<file path="config.mk">
export PLATFORM = asap7
export DESIGN_NAME = elevator_scheduler
export DESIGN_NICKNAME = d
export VERILOG_FILES = /design/src/rtl/elevator_pkg.sv /design/src/rtl/elevator_timer.sv /design/src/rtl/elevator_scheduler.sv
export SDC_FILE = /design/constraint.sdc
export NUM_CORES = 1
export LEC_CHECK = 0
export BUFFER_PORTS_ARGS = -buffer_cell BUFx2_ASAP7_75t_R
export CAP_MARGIN = 0
export CORE_MARGIN = 1.5
export CORE_UTILIZATION = 32
export CORNER = BC
export CTS_CLUSTER_DIAMETER = 15
export DETAILED_ROUTE_END_ITERATION = 10
export GPL_TIMING_DRIVEN = 0
export PLACE_DENSITY_LB_ADDON = 0.1
export SETUP_SLACK_MARGIN = 15.0
export SLEW_MARGIN = 20
export SYNTH_ARGS = -nofsm -noshare
export SYNTH_HDL_FRONTEND = slang
export SYNTH_SLANG_ARGS = --single-unit
</file>
<file path="constraint.sdc">
# times in ps, capacitances in fF
create_clock -name clk -period 280 [get_ports clk]
set_clock_uncertainty 15 [all_clocks]
set_input_delay 42 -clock clk [delete_from_list [all_inputs] [get_ports clk]]
set_output_delay 42 -clock clk [all_outputs]
set_load 1 [all_outputs]
</file>
<file path="src/rtl/elevator_pkg.sv">
// Shared types and constants for the elevator scheduler and its timer.
package elevator_pkg;

    localparam int FLOOR_W = 3;
    localparam int TIMER_W = 16;

    typedef enum logic [1:0] {
        ST_IDLE = 2'b00,
        ST_UP   = 2'b01,
        ST_DOWN = 2'b10,
        ST_DOOR = 2'b11
    } state_t;

    typedef enum logic {
        DIR_UP   = 1'b0,
        DIR_DOWN = 1'b1
    } dir_t;

endpackage

</file>
<file path="src/rtl/elevator_timer.sv">
// Tick-gated up-counter shared by the move and door phases. done pulses in
// the tick cycle that reaches the limit; the count wraps to zero that cycle.
module elevator_timer
    import elevator_pkg::*;
(
    input  logic               clk,
    input  logic               rst,
    input  logic               tick,
    input  logic               clear,
    input  logic [TIMER_W-1:0] limit,
    output logic               done
);

    logic [TIMER_W-1:0] count;

    // clear wins over a terminal count so a restarted phase never ends early
    assign done = tick && !clear && (count == limit - TIMER_W'(1));

    // counter register: advances only on tick, restarts on clear or done
    always_ff @(posedge clk) begin
        if (rst || clear || done) begin
            count <= '0;
        end else if (tick) begin
            count <= count + TIMER_W'(1);
        end
    end

endmodule

</file>
<file path="src/rtl/elevator_scheduler.sv">
// LOOK-style elevator scheduler: latches floor calls, picks a direction,
// steps between floors on the shared timer and holds the door open.
//   state   | meaning
//   IDLE    | stopped, door closed, evaluates pending calls
//   UP      | travelling toward the nearest pending floor above
//   DOWN    | travelling toward the nearest pending floor below
//   DOOR    | stopped at current_floor with the door open
module elevator_scheduler
    import elevator_pkg::*;
#(
    parameter int NUM_FLOORS  = 8,
    parameter int MOVE_CYCLES = 16,
    parameter int DOOR_CYCLES = 32
) (
    input  logic                  clk,
    input  logic                  rst,
    input  logic                  tick,
    input  logic [NUM_FLOORS-1:0] call_req,
    output logic [1:0]            sim_state,
    output logic [7:0]            destination,
    output logic [2:0]            current_floor,
    output logic [NUM_FLOORS-1:0] pending,
    output logic                  busy
);

    state_t               state, state_n;
    dir_t                 dir, dir_n;
    logic [FLOOR_W-1:0]   floor_n, step, up_tgt, dn_tgt;
    logic [NUM_FLOORS-1:0] call_mask, clr_mask, cur_bit, step_bit;
    logic                 up_any, dn_any, ahead_any;
    logic                 timer_clear, t_done;
    logic [TIMER_W-1:0]   limit;

    assign sim_state = state;
    assign busy      = (state != ST_IDLE);
    assign cur_bit   = NUM_FLOORS'(1) << current_floor;
    assign step      = (state == ST_UP) ? current_floor + FLOOR_W'(1)
                                        : current_floor - FLOOR_W'(1);
    assign step_bit  = NUM_FLOORS'(1) << step;
    assign ahead_any = (state == ST_UP) ? up_any : dn_any;
    assign limit     = (state == ST_DOOR) ? TIMER_W'(DOOR_CYCLES) : TIMER_W'(MOVE_CYCLES);

    elevator_timer u_timer (
        .clk   (clk),
        .rst   (rst),
        .tick  (tick),
        .clear (timer_clear),
        .limit (limit),
        .done  (t_done)
    );

    // nearest pending floor strictly above and strictly below current_floor
    always_comb begin
        up_any = 1'b0;
        dn_any = 1'b0;
        up_tgt = current_floor;
        dn_tgt = current_floor;
        for (int i = NUM_FLOORS - 1; i >= 0; i--) begin
            if (pending[i] && (i > int'(current_floor))) begin
                up_any = 1'b1;
                up_tgt = FLOOR_W'(i);
            end
        end
        for (int i = 0; i < NUM_FLOORS; i++) begin
            if (pending[i] && (i < int'(current_floor))) begin
                dn_any = 1'b1;
                dn_tgt = FLOOR_W'(i);
            end
        end
    end

    // target shown on the display: next stop while moving, else where we are
    always_comb begin
        case (state)
            ST_UP:   destination = {5'b0, up_tgt};
            ST_DOWN: destination = {5'b0, dn_tgt};
            default: destination = {5'b0, current_floor};
        endcase
    end

    // next-state, direction, floor and call-latch masks
    always_comb begin
        state_n     = state;
        dir_n       = dir;
        floor_n     = current_floor;
        timer_clear = 1'b0;
        call_mask   = call_req;
        clr_mask    = '0;
        case (state)
            ST_IDLE: begin
                timer_clear = 1'b1;
                if ((call_req & cur_bit) != '0) begin
                    call_mask = call_req & ~cur_bit;
                    state_n   = ST_DOOR;
                end else if ((pending & cur_bit) != '0) begin
                    clr_mask = cur_bit;
                    state_n  = ST_DOOR;
                end else if (pending != '0) begin
                    if ((dir == DIR_UP && up_any) || (dir == DIR_DOWN && !dn_any)) begin
                        state_n = ST_UP;
                        dir_n   = DIR_UP;
                    end else begin
                        state_n = ST_DOWN;
                        dir_n   = DIR_DOWN;
                    end
                end
            end
            ST_UP, ST_DOWN: begin
                // never step without a pending floor ahead, which keeps the
                // car inside the served range
                if (!ahead_any) begin
                    timer_clear = 1'b1;
                    state_n     = ST_IDLE;
                end else if (t_done) begin
                    floor_n = step;
                    if ((pending & step_bit) != '0) begin
                        clr_mask  = step_bit;
                        call_mask = call_req & ~step_bit;
                        state_n   = ST_DOOR;
                    end
                end
            end
            ST_DOOR: begin
                if ((call_req & cur_bit) != '0) begin
                    call_mask   = call_req & ~cur_bit;
                    timer_clear = 1'b1;
                end else if (t_done) begin
                    state_n = ST_IDLE;
                end
            end
            default: state_n = ST_IDLE;
        endcase
    end

    // state, direction, floor and pending-call registers
    always_ff @(posedge clk) begin
        if (rst) begin
            state         <= ST_IDLE;
            dir           <= DIR_UP;
            current_floor <= '0;
            pending       <= '0;
        end else begin
            state         <= state_n;
            dir           <= dir_n;
            current_floor <= floor_n;
            pending       <= (pending | call_mask) & ~clr_mask;
        end
    end

endmodule

</file>
# == After elaboration in Yosys (flattened, before gate mapping) ==
# Cells that the tools add are included.
# op_classes
bitwise_logic,13
n_addsub,4
muxes,57
reduce_logical,34
n_eq_ne,9
magnitude_cmp,14
shift,2
# ops
cell,n
two-way mux 8 bit,9
bitwise AND 8 bit,6
two-way mux 3 bit,15
case mux 8 bit (2 select lines),2
nonzero test 8 bit,4
NOT 8 bit,3
logical AND 1 bit,18
two-way mux 1 bit,18
two-way mux 2 bit,9
"adder 16 x 1 -> 16 bit, second input constant",1
equality test 16 bit,1
"<< shifter 1 x 3 -> 8 bit, first input constant",2
"> comparator 3 bit, first input constant",4
"less-than comparator 3 bit, first input constant",3
bitwise OR 8 bit,1
"subtractor 6 x 1 -> 7 bit, second input constant",1
"> comparator 2 x 3 -> 1 bit, first input constant",2
"less-than comparator 1 x 3 -> 1 bit, first input constant",2
"less-than comparator 2 x 3 -> 1 bit, first input constant",2
two-way mux 6 bit,1
case mux 2 bit (3 select lines),1
case mux 3 bit (2 select lines),1
AND reduction 5 bit,1
"equality test 2 bit, second input constant",2
other kinds (18),24
# word_totals
elab_cells,138
inputBits,11
reg_bits,30

# == Logic depth before layout (Yosys ltp) ==
# Gate-level depths: netlist of run 1.
# logic_depth
ltp_word,20
depth_mapped,10

# == By module ==
# From an unflattened synthesis of run 1, not the netlist that was laid out.
# unflattened
cells_unflattened,390
hier_area_um2,46.787
# by_module_without_submodules
mod,instances,cells_each,area_each_um2
elevator_scheduler,1,249,27.833
elevator_timer,1,141,18.954

# == Least setup slack after synthesis of run 1 ==
# No wires, ideal clock.
# synth_timing
path_type,register -> output
from,register current_floor[1]
to,output destination[0]
path_slack_ps,7.8
t_arrival_ps,215.2
stages_incl_launch_ff,10
path_buffers,3
required_time_ps,223.0
cell_sequence,DFFHQNx1 -> BUFx6f -> BUFx3 -> BUFx2 -> AO21x1 -> AO32x1 -> OA22x2 -> AO21x1 -> OA211x2 -> OR3x1
# synth_via
elab_chain_cells,10
word_cells_on_any_way,43
cone_classes,order compare: 14; mux: 15; reduce/logical: 14
# synth_lines
item,line,source
"start, declared",elevator_scheduler.sv:21,"output logic [2:0] current_floor,"
"start signal, assigned",elevator_scheduler.sv:145,current_floor <= floor_n;
less-than comparator 1 x 3 -> 1 bit or > comparator 3 bit (tied branches),"elevator_scheduler.sv:65, elevator_scheduler.sv:59",
"logical AND 1 bit, on equally long branches","elevator_scheduler.sv:65, elevator_scheduler.sv:59",
"two-way mux 3 bit, on equally long branches (7 in series)","elevator_scheduler.sv:65, elevator_scheduler.sv:59",
case mux 3 bit (2 select lines) (*),elevator_scheduler.sv:74,case (state)
"end, declared",elevator_scheduler.sv:20,"output logic [7:0] destination,"
# Every way passes the cells marked *; elsewhere a longest branch is shown, timed or not.

# == Worst setup path in the final report of run 1 ==
# layout_timing
from,register current_floor[0]
to,output destination[0]
# Same word-level chain as after synthesis.

==> flow_metrics.py, run 1 <==
metrics = {
    "outcome": {
        "outcome": "finished with violations",
        "violations": "setup timing",
    },
    "timing": {
        "fmax_mhz": 3231,
        "slew_headroom": 0.8430,
        "hold_violations": 0,
        "worstMarginPinSlew_ps": 50.24,
        "finalCriticalPeriod_ps": 309.5,
        "setup_viol": 3,
        "period_share": 1.105,
        "rsz0062_at_grt": "yes",
        "holdWs_ps": 10.52,
        "finalMaxSlewViolations": 0,
        "setup_ws_ps": -29.51,
    },
    "power_and_ir_drop": {
        "p_per_area_nw_per_um2": 14320,
        "leakagePower_nw": 33.92,
        "ir_drop_mv": 6.270,
    },
    "worst_hold_path": {
        "min_path_cells": 4,
        "whs_endpoint": "u_timer.count[1]",
        "hold_path.class": "primary input to flip-flop",
        "min_from": "tick",
    },
    "clock_network": {
        "cts_hold_buffers": 0,
        "cts.clk_slew.worst_paths_ps": 16,
        "worstSkewPairLatency_ps": 42,
        "root_buffer": "BUFx4",
        "numCtsBuffers": 5,
        "htreeDepth": 2,
        "clock_path_buffers": 2,
        "cts_tree": "built",
        "clock-sinks": 30,
    },
    "place": {
        "io_buffers": 26,
        "dp_hpwl_um": 786.3,
        "dpl_worst_slack_ps": -11.80,
        "placedCellCount": 441,
        "gp_congestion": 0.5712,
    },
    "setup_path": {
        "cp_num_buf_inv": 7,
        "worstSetupPathType": "flip-flop to output pin",
        "r2r_cells": 10,
        "crit_top_cell": "BUFx3",
        "start_kind": "flip-flop",
        "required_ps": 223,
        "cp_max_fo": 10,
        "max_stage_delay_ps": 37,
        "path_depth": 11,
        "reg2reg_from": "current_floor[2]",
        "r2r_slack_ps": 8,
        "cp.arrival_ps": 253,
        "critical-path-top-delay-family": "buffers and inverters",
        "cpMaxStageDelayCell": "DFFHQNx1",
        "worst_setup_path_end_kind": "output pin",
        "reg2reg_to": "u_timer.count[0]",
        "crit_chain": "BUFx3, BUFx6f, INVx3, BUFx6f, BUFx3, OR4x1, AO32x1, INVx1, OA21x2, OR3x1, BUFx3",
    },
    "global_routing": {
        "grt_pass1_wl_mm": 1.593,
        "grt_pass1_vias": 3086,
        "grt_usage": 0.06340,
        "globalRouteOverflowTotal": 0,
        "grt_max_degree": 11,
    },
    "route": {
        "drc": 0,
        "routed_wl_mm": 1.036,
        "vias": 3309,
        "drt_iter0_drc": 124,
        "avgViaCountPerCell": 7.086,
        "ant_nets": 0,
        "dr.pass1.iters": 4,
        "wl_per_cell_um": 2.218,
    },
    "synthesis": {
        "netlist_area_um2": 38.84,
        "yosysWarnings": 1,
        "synthCells": 331,
        "synth_top_area_cell": "DFFHQNx1",
        "yosys-top-cells-count": "DFFHQNx1 (30), NAND2x1 (30), INVx1 (28)",
        "synth_top_area_share": 0.2252,
        "synth-seq-cells": 30,
        "ys_types": 39,
        "synth_seq_area_share": 0.2252,
        "ys_async_sr_fraction": 0,
        "yosys-top-cells-area": "DFFHQNx1 (23%), NAND2x1 (6.8%), OAI21x1 (4.5%)",
        "synth_ff_type": "DFFHQNx1",
        "avgSynthCellArea_um2": 0.1173,
    },
    "final_layout": {
        "final_cells": 467,
        "area_delta_synth_final_pct": 21.81,
        "antenna_cells": 0,
        "finish.net_count": 397,
        "regArea_um2": 8.748,
        "multiInputGateArea_um2": 26.21,
        "nFillCells": 602,
        "layout-drive-gt1-share": 0.4548,
    },
    "die": {
        "rows": 40,
        "chipHeight_um": 14.02,
        "die_w_um": 14.02,
        "start_util": 0.3281,
        "io_pins": 33,
        "die_area_um2": 196.5,
        "core-area_um2": 118.4,
    },
    "job": {
        "max_cap_viol_count": 0,
    },
}
## worst max-delay path by stage
| stage | from | end | slack (ps) |
|---|---|---|---|
| 2_1_floorplan | current_floor[0] | destination[0] | 15 |
| 3_3_place_gp | current_floor[0] | destination[0] | -14 |
| 3_5_place_dp | current_floor[0] | destination[0] | -12 |
| 4_1_cts | current_floor[2] | destination[0] | -28 |
| 5_1_grt | current_floor[2] | destination[0] | -37 |
| 6_report | current_floor[0] | destination[0] | -30 |
## tightest hold or removal path, cell delays in order
cell and delay (ps):
BUFx2 13, INVx2 6, OAI21x1 6, AND3x1 12
## placed cells by master (no fill, tap or decap), types with 5 or more instances in the layout
cell,count
OA21x2,16
DFFHQNx1,30
OA211x2,13
AO21x1,13
BUFx3,24
OR5x1,6
AO32x1,5
OR3x1,16
INVx1,28
AND4x1,5
OAI21x1,15
NOR2x1,11
TIELOx1,5
AND3x2,7
OR4x1,8
AND2x2,11
XNOR2x2,5
BUFx2,38
NAND2x1,28
AND3x1,14
AO221x1,8
OR2x2,11
BUFx6f,7
BUFx4,5
AND2x4,6
## per-layer routing
metal | part of all wire | wire length (um) | up-vias | track usage
M7 | 0 | 0 | - | 0
M1 | - | - | 1296 | -
M4 | 0.080 | 83 | 27 | 0.02275
M3 | 0.48 | 497 | 154 | 0.1268
M2 | 0.42 | 432 | 1832 | 0.1457
M5 | 0.021 | 22 | 0 | 0.01199
M6 | 0 | 0 | 0 | 0
## report_power, final
group	leakage (nW)	switching [mW]	internal (mW)
sequential	4.88	0.0138	0.178
combinational	27.9	0.156	0.144
clock	1.15	0.0639	0.123
## cells by family (layout without fill, tap and decap cells)
group / after synthesis / after routing / synth area share
other cells: 1 / 5 / 0.001126
simple gates: 134 / 134 / 0.3221
flops: 30 / 30 / 0.2252
compound gates: 96 / 96 / 0.3149
buf+inv: 63 / 115 / 0.1077
xor+xnor: 7 / 7 / 0.02890
## per-stage QoR
step / setup TNS [ps] / utilization / power (mW) / area, um2
5_1_grt: -88.34 / 0.3996 / 0.7009 / 47.31
3_3_place_gp: -24.26 / 0.3658 / 0.4840 / 43.30
3_5_place_dp: -20.97 / 0.3658 / 0.4839 / 43.30
4_1_cts: -64.44 / 0.3953 / 0.6718 / 46.80
6_report: -62.94 / 0.3996 / 0.6776 / 47.31
2_1_floorplan: 0 / - / 0.4311 / 39.07
## registers in the layout, indices dropped and copies added, names as in the netlist
| register | count |
|---|---|
| current_floor | 3 |
| dir | 1 |
| pending | 8 |
| sim_state | 2 |
| u_timer.count | 16 |
## area by class of cell
type,instances,area share
multi-input combinational,237,0.5541
inverter,32,0.03112
tie,5,0.004622
buffer,31,0.07304
sequential,30,0.1849
timing repair buffer,44,0.07550
clock buffer,8,0.02743
tap,80,0.04931
## repair_timing
item | 4_1_cts | 5_1_grt
setup buffers | 14 | 4
pin swaps | 11 | 3
gates resized for setup | 25 | 4
setup endpoints to repair | 9 | 22
Note: power is estimated with default switching activity, not from simulation.
==> inputs of run 2 (changes only) <==
--- a/config.mk
+++ b/config.mk
@@ -5,15 +5,15 @@
 export SDC_FILE = /design/constraint.sdc
 export NUM_CORES = 1
 export LEC_CHECK = 0
-export BUFFER_PORTS_ARGS = -buffer_cell BUFx2_ASAP7_75t_R
 export CAP_MARGIN = 0
 export CORE_MARGIN = 1.5
 export CORE_UTILIZATION = 32
 export CORNER = BC
 export CTS_CLUSTER_DIAMETER = 15
 export DETAILED_ROUTE_END_ITERATION = 10
+export DONT_BUFFER_PORTS = 1
 export GPL_TIMING_DRIVEN = 0
-export PLACE_DENSITY_LB_ADDON = 0.1
+export PLACE_DENSITY_LB_ADDON = 0.3
 export SETUP_SLACK_MARGIN = 15.0
 export SLEW_MARGIN = 20
 export SYNTH_ARGS = -nofsm -noshare
==> run 2 against run 1 <==
Register-to-register slack worse by 3 ps. Clock-buffer cell count unchanged. The run still ends with setup timing unresolved. Highest routed layer unchanged. Critical path depth decreased by 2.
==> flow_metrics.py, run 2 (synthesized netlist as in run 1, its figures left out) <==
metrics = {
    "outcome": {
        "outcome": "finished with violations",
        "violations": "setup timing",
    },
    "timing": {
        "holdWs_ps": 1.579,
        "fmax_mhz": 3377,
        "hold_violations": 0,
        "tns_ps": -29.02,
        "worstMarginPinSlew_ps": 51.34,
        "finalCriticalPeriod_ps": 296.1,
        "setup_ws_ps": -16.12,
        "finalMaxSlewViolations": 0,
        "slew_headroom": 0.8396,
        "rsz0062_at_grt": "yes",
        "setup_viol": 2,
        "period_share": 1.058,
    },
    "global_routing": {
        "globalRouteOverflowTotal": 0,
        "m3_usage": 0.1304,
        "grt_pass1_vias": 3002,
        "grt_usage": 0.06357,
        "gr-max-usage-layer": "M3",
        "grt_pass1_wl_mm": 1.582,
        "grt_max_degree": 11,
        "grt_use_m2": 0.1303,
        "grt.m4_usage": 0.02940,
    },
    "route": {
        "drt_iter0_drc": 88,
        "ant_nets": 0,
        "wl_per_cell_um": 2.326,
        "drc": 0,
        "avgViaCountPerCell": 7.478,
        "routed_wl_mm": 1.042,
        "vias": 3350,
        "dr.pass1.iters": 4,
    },
    "clock_network": {
        "numCtsBuffers": 5,
        "htreeDepth": 2,
        "clock_path_buffers": 2,
        "cts_tree": "built",
        "worstSkewPairLatency_ps": 41,
        "root_buffer": "BUFx4",
        "clock-sinks": 30,
        "cts.clk_slew.worst_paths_ps": 15,
    },
    "job": {
        "max_cap_viol_count": 0,
    },
    "power_and_ir_drop": {
        "switching_share": 0.3641,
        "p_sw_mw": 0.2236,
        "p_per_area_nw_per_um2": 13450,
        "intPower_mw": 0.3904,
        "ir_drop_mv": 4.951,
        "finalPower_mw": 0.6140,
        "leakagePower_nw": 32.89,
        "seq_power_share": 0.313,
        "clkPwrFrac": 0.227,
        "comb_power_share": 0.460,
    },
    "place": {
        "io_buffers": 0,
        "dpl_worst_slack_ps": -3.889,
        "placedCellCount": 415,
        "dp_hpwl_um": 763.6,
        "gp_congestion": 0.5543,
        "post_dp_cell_area_um2": 41.41,
    },
    "die": {
        "io_pins": 33,
        "die_area_um2": 196.5,
        "rows": 40,
        "core-area_um2": 118.4,
        "die_w_um": 14.02,
        "start_util": 0.3281,
        "chipHeight_um": 14.02,
    },
    "setup_path": {
        "worstSetupPathType": "flip-flop to output pin",
        "worst_setup_path_end_kind": "output pin",
        "start_kind": "flip-flop",
        "required_ps": 223,
        "cp.arrival_ps": 239,
        "cp_max_fo": 6,
    },
    "final_layout": {
        "top_register": "u_timer.count",
        "finish.net_count": 378,
        "layout_commonest_cell": "DFFHQNx1",
        "final_cell_mix": "DFFHQNx1 (30), INVx1 (28), NAND2x1 (28)",
        "area_delta_synth_final_pct": 17.53,
        "largestRegisters": "u_timer.count x16, pending x8, current_floor x3",
        "layout-drive-gt1-share": 0.4293,
        "largest_reg_flops": 16,
        "final_util": 0.3856,
        "final_cells": 448,
        "design_area_um2": 45.65,
        "antenna_cells": 0,
    },
    "worst_hold_path": {
        "hold_path.class": "primary input to flip-flop",
    },
}
## run 2: final timing paths
check        slack [ps]          endpoint        startpoint  cells after the start
max                 -16    destination[0]  current_floor[2]                      9
min                   2        pending[2]       call_req[2]                      3
max reg2reg           5  u_timer.count[9]  current_floor[2]                     11
min reg2reg          30  u_timer.count[3]  u_timer.count[3]                      2
## run 2: what timing repair did
action	CTS	global route
setup buffers	13	6
endpoints found under the setup margin	5	25
resized for setup	27	5
hold buffers	4	1
cloned	1	0
endpoints found under the hold margin	4	1
pin swaps	11	5
## run 2: routing by layer
| metal | vias to the layer above | wire length [um] |
|---|---|---|
| M2 | 1764 | 362 |
| M7 | - | 0 |
| M6 | 0 | 0 |
| M3 | 271 | 503 |
| M1 | 1258 | - |
| M5 | 0 | 42 |
| M4 | 57 | 134 |
## run 2: layout make-up
cell class / count / area [um2]
plain buffers: 31 / 3.426
clock buffers: 8 / 0.9331
fillers: 593 / 72.74
inverters: 32 / 1.487
multi-input cells: 237 / 26.23
flip-flops and latches: 30 / 8.748
well taps: 80 / 2.333
tie cells: 5 / 0.2187
repair buffers: 25 / 2.274
## run 2: power by group through the flow
| stage | registers (mW) | logic [mW] | clock network [mW] |
|---|---|---|---|
| after floorplan | 0.196 | 0.235 | 0 |
| after global placement | 0.198 | 0.264 | 0 |
| after detailed placement | 0.198 | 0.265 | 0 |
| after CTS | 0.192 | 0.270 | 0.143 |
| after global routing | 0.193 | 0.295 | 0.147 |
| final | 0.192 | 0.282 | 0.139 |
## run 2: worst max-delay path: stages (launching register included)
cell and delay (ps):
DFFHQNx1 38, BUFx6f 16, BUFx12f 13, BUFx12f 13, AO21x1 13, AO32x1 20
OA22x2 18, AO21x1 15, OA211x2 26, OR3x1 23
==> inputs of run 3 (changes only) <==
--- a/config.mk
+++ b/config.mk
@@ -15,6 +15,7 @@
 export GPL_TIMING_DRIVEN = 0
 export PLACE_DENSITY_LB_ADDON = 0.3
 export SETUP_SLACK_MARGIN = 15.0
+export SKIP_CTS_REPAIR_TIMING = 1
 export SLEW_MARGIN = 20
 export SYNTH_ARGS = -nofsm -noshare
 export SYNTH_HDL_FRONTEND = slang
==> run 3 against run 2 <==
The flow still finishes with violations (setup timing). Maximum frequency fell by 0.68%. Non-clock buffer count up 6. Clock-buffer cell count unchanged. Final area increased by 1.1%. Register-to-register slack is essentially flat. Core utilization rose by 0.42 points. Combinational power is essentially flat. Flip-flop and latch count stayed put. Cell count up 1.3%. First-iteration DRC count rose by 4.5%. Global-route usage decreased by 0.36 points.
==> flow_metrics.py, run 3 (synthesized netlist as in run 1, its figures left out) <==
metrics = {
    "outcome": {
        "outcome": "finished with violations",
        "violations": "setup timing",
    },
    "die": {
        "rows": 40,
        "die_area_um2": 196.5,
        "core-area_um2": 118.4,
        "chipHeight_um": 14.02,
        "start_util": 0.3281,
        "die_w_um": 14.02,
        "io_pins": 33,
    },
    "clock_network": {
        "cts_tree": "built",
        "clock-sinks": 30,
        "clock_path_buffers": 2,
        "cts.clk_slew.worst_paths_ps": 16,
        "htreeDepth": 2,
        "worstSkewPairLatency_ps": 42,
        "root_buffer": "BUFx4",
        "numCtsBuffers": 5,
    },
    "global_routing": {
        "grt_max_degree": 11,
        "grt_pass1_vias": 2822,
        "grt_pass1_wl_mm": 1.497,
        "grt_usage": 0.05995,
        "globalRouteOverflowTotal": 0,
    },
    "timing": {
        "worstMarginPinSlew_ps": 51.22,
        "finalMaxSlewViolations": 0,
        "finalCriticalPeriod_ps": 298.2,
        "fmax_mhz": 3354,
        "period_share": 1.065,
        "slew_headroom": 0.8400,
        "setup_ws_ps": -18.16,
        "setup_viol": 2,
        "hold_violations": 0,
        "rsz0062_at_grt": "yes",
    },
    "power_and_ir_drop": {
        "p_per_area_nw_per_um2": 13360,
        "leakagePower_nw": 33.62,
        "ir_drop_mv": 4.981,
    },
    "place": {
        "post_dp_cell_area_um2": 41.41,
        "io_buffers": 0,
        "dp_hpwl_um": 763.6,
        "dpl_worst_slack_ps": -3.889,
        "gp_congestion": 0.5543,
    },
    "setup_path": {
        "r2r_slack_ps": 4,
        "worst_setup_path_end_kind": "output pin",
        "required_ps": 223,
        "reg2reg_to": "u_timer.count[0]",
        "start_kind": "flip-flop",
        "worstSetupPathType": "flip-flop to output pin",
        "reg2reg_from": "current_floor[2]",
        "r2r_cells": 10,
        "cp.arrival_ps": 241,
        "cp_max_fo": 8,
    },
    "final_layout": {
        "final_cell_mix": "BUFx3 (31), DFFHQNx1 (30), INVx1 (28), NAND2x1 (28), BUFx2 (20)",
        "design_area_um2": 46.15,
        "antenna_cells": 0,
        "multiInputGateArea_um2": 26.14,
        "finish.net_count": 384,
        "top_register": "u_timer.count",
        "regArea_um2": 8.748,
        "layout-drive-gt1-share": 0.4332,
        "largestRegisters": "u_timer.count x16, pending x8, current_floor x3",
        "nFillCells": 599,
        "area_delta_synth_final_pct": 18.81,
        "largest_reg_flops": 16,
        "layout_commonest_cell": "BUFx3",
    },
    "worst_hold_path": {
        "whs_endpoint": "pending[2]",
        "hold_path.class": "primary input to flip-flop",
        "min_from": "call_req[2]",
        "min_path_cells": 3,
    },
    "route": {
        "drc": 0,
        "wl_per_cell_um": 2.249,
        "drt_iter0_drc": 92,
        "routed_wl_mm": 1.021,
        "vias": 3358,
        "ant_nets": 0,
        "dr.pass1.iters": 4,
        "avgViaCountPerCell": 7.396,
    },
    "job": {
        "max_cap_viol_count": 0,
    },
}
run 3: changes by cell type in the layout (fill, tap and decap cells not counted):
cell | previous run | this run
AND2x2 | 11 | 12
OR4x1 | 8 | 9
BUFx6f | 8 | 6
AND3x1 | 13 | 14
AND2x4 | 6 | 5
BUFx3 | 23 | 31
BUFx12f | 3 | 4
INVx4 | 1 | 0
AND3x2 | 8 | 7
OR4x2 | 1 | 0
BUFx4f | 4 | 3
INVx6 | 0 | 1
run 3: per-stage QoR:
stage,utilization,total power [mW],hold slack [ps],cells,TNS (ps)
finish,0.3898,0.6165,1.480,454,-34.87
global route,0.3898,0.6377,0.4092,454,-49.65
CTS,0.3576,0.6008,-5.060,423,-88.58
detailed placement,0.3498,0.4630,30.42,415,-3.889
global placement,0.3498,0.4611,30.66,415,-4.228
floorplan,-,0.4311,28.69,335,0
run 3: report_power, final:
part	internal, mW	switching, mW
Clock	0.0797	0.0600
Combinational	0.134	0.150
Sequential	0.178	0.0140
run 3: worst max-delay path by stage:
stage / start / to / slack [ps] / cells past startpoint
after floorplan: current_floor[0] / destination[0] / 15 / 9
after global placement: current_floor[0] / destination[0] / -4 / 9
after detailed placement: current_floor[0] / destination[0] / -4 / 9
after CTS: current_floor[0] / destination[0] / -50 / 9
after global routing: current_floor[1] / destination[0] / -25 / 9
final: current_floor[2] / destination[0] / -18 / 9
run 3: critical path, stage by stage (launching register included):
cell	delay, ps
DFFHQNx1	38
BUFx6f	16
BUFx12f	13
BUFx12f	13
AO21x1	14
AO32x1	20
OA22x2	19
AO21x1	15
OA211x2	26
OR3x1	23
run 3: final cells by class:
cell class | count | share of cell area
Timing Repair Buffer | 31 | 0.05814
Clock buffer | 8 | 0.02022
Tie cell | 5 | 0.004739
Inverter | 32 | 0.03286
Buffer | 31 | 0.07741
Tap cell | 80 | 0.05055
Multi-Input combinational cell | 237 | 0.5665
Sequential cell | 30 | 0.1896
run 3: layer usage:
layer | vias to the layer above | wire (um) | track usage
M2 | 1817 | 370 | 0.1290
M7 | - | 0 | 0
M3 | 229 | 498 | 0.1192
M6 | 0 | 0 | 0
M1 | 1270 | - | -
M5 | 0 | 28 | 0.01489
M4 | 42 | 125 | 0.02859
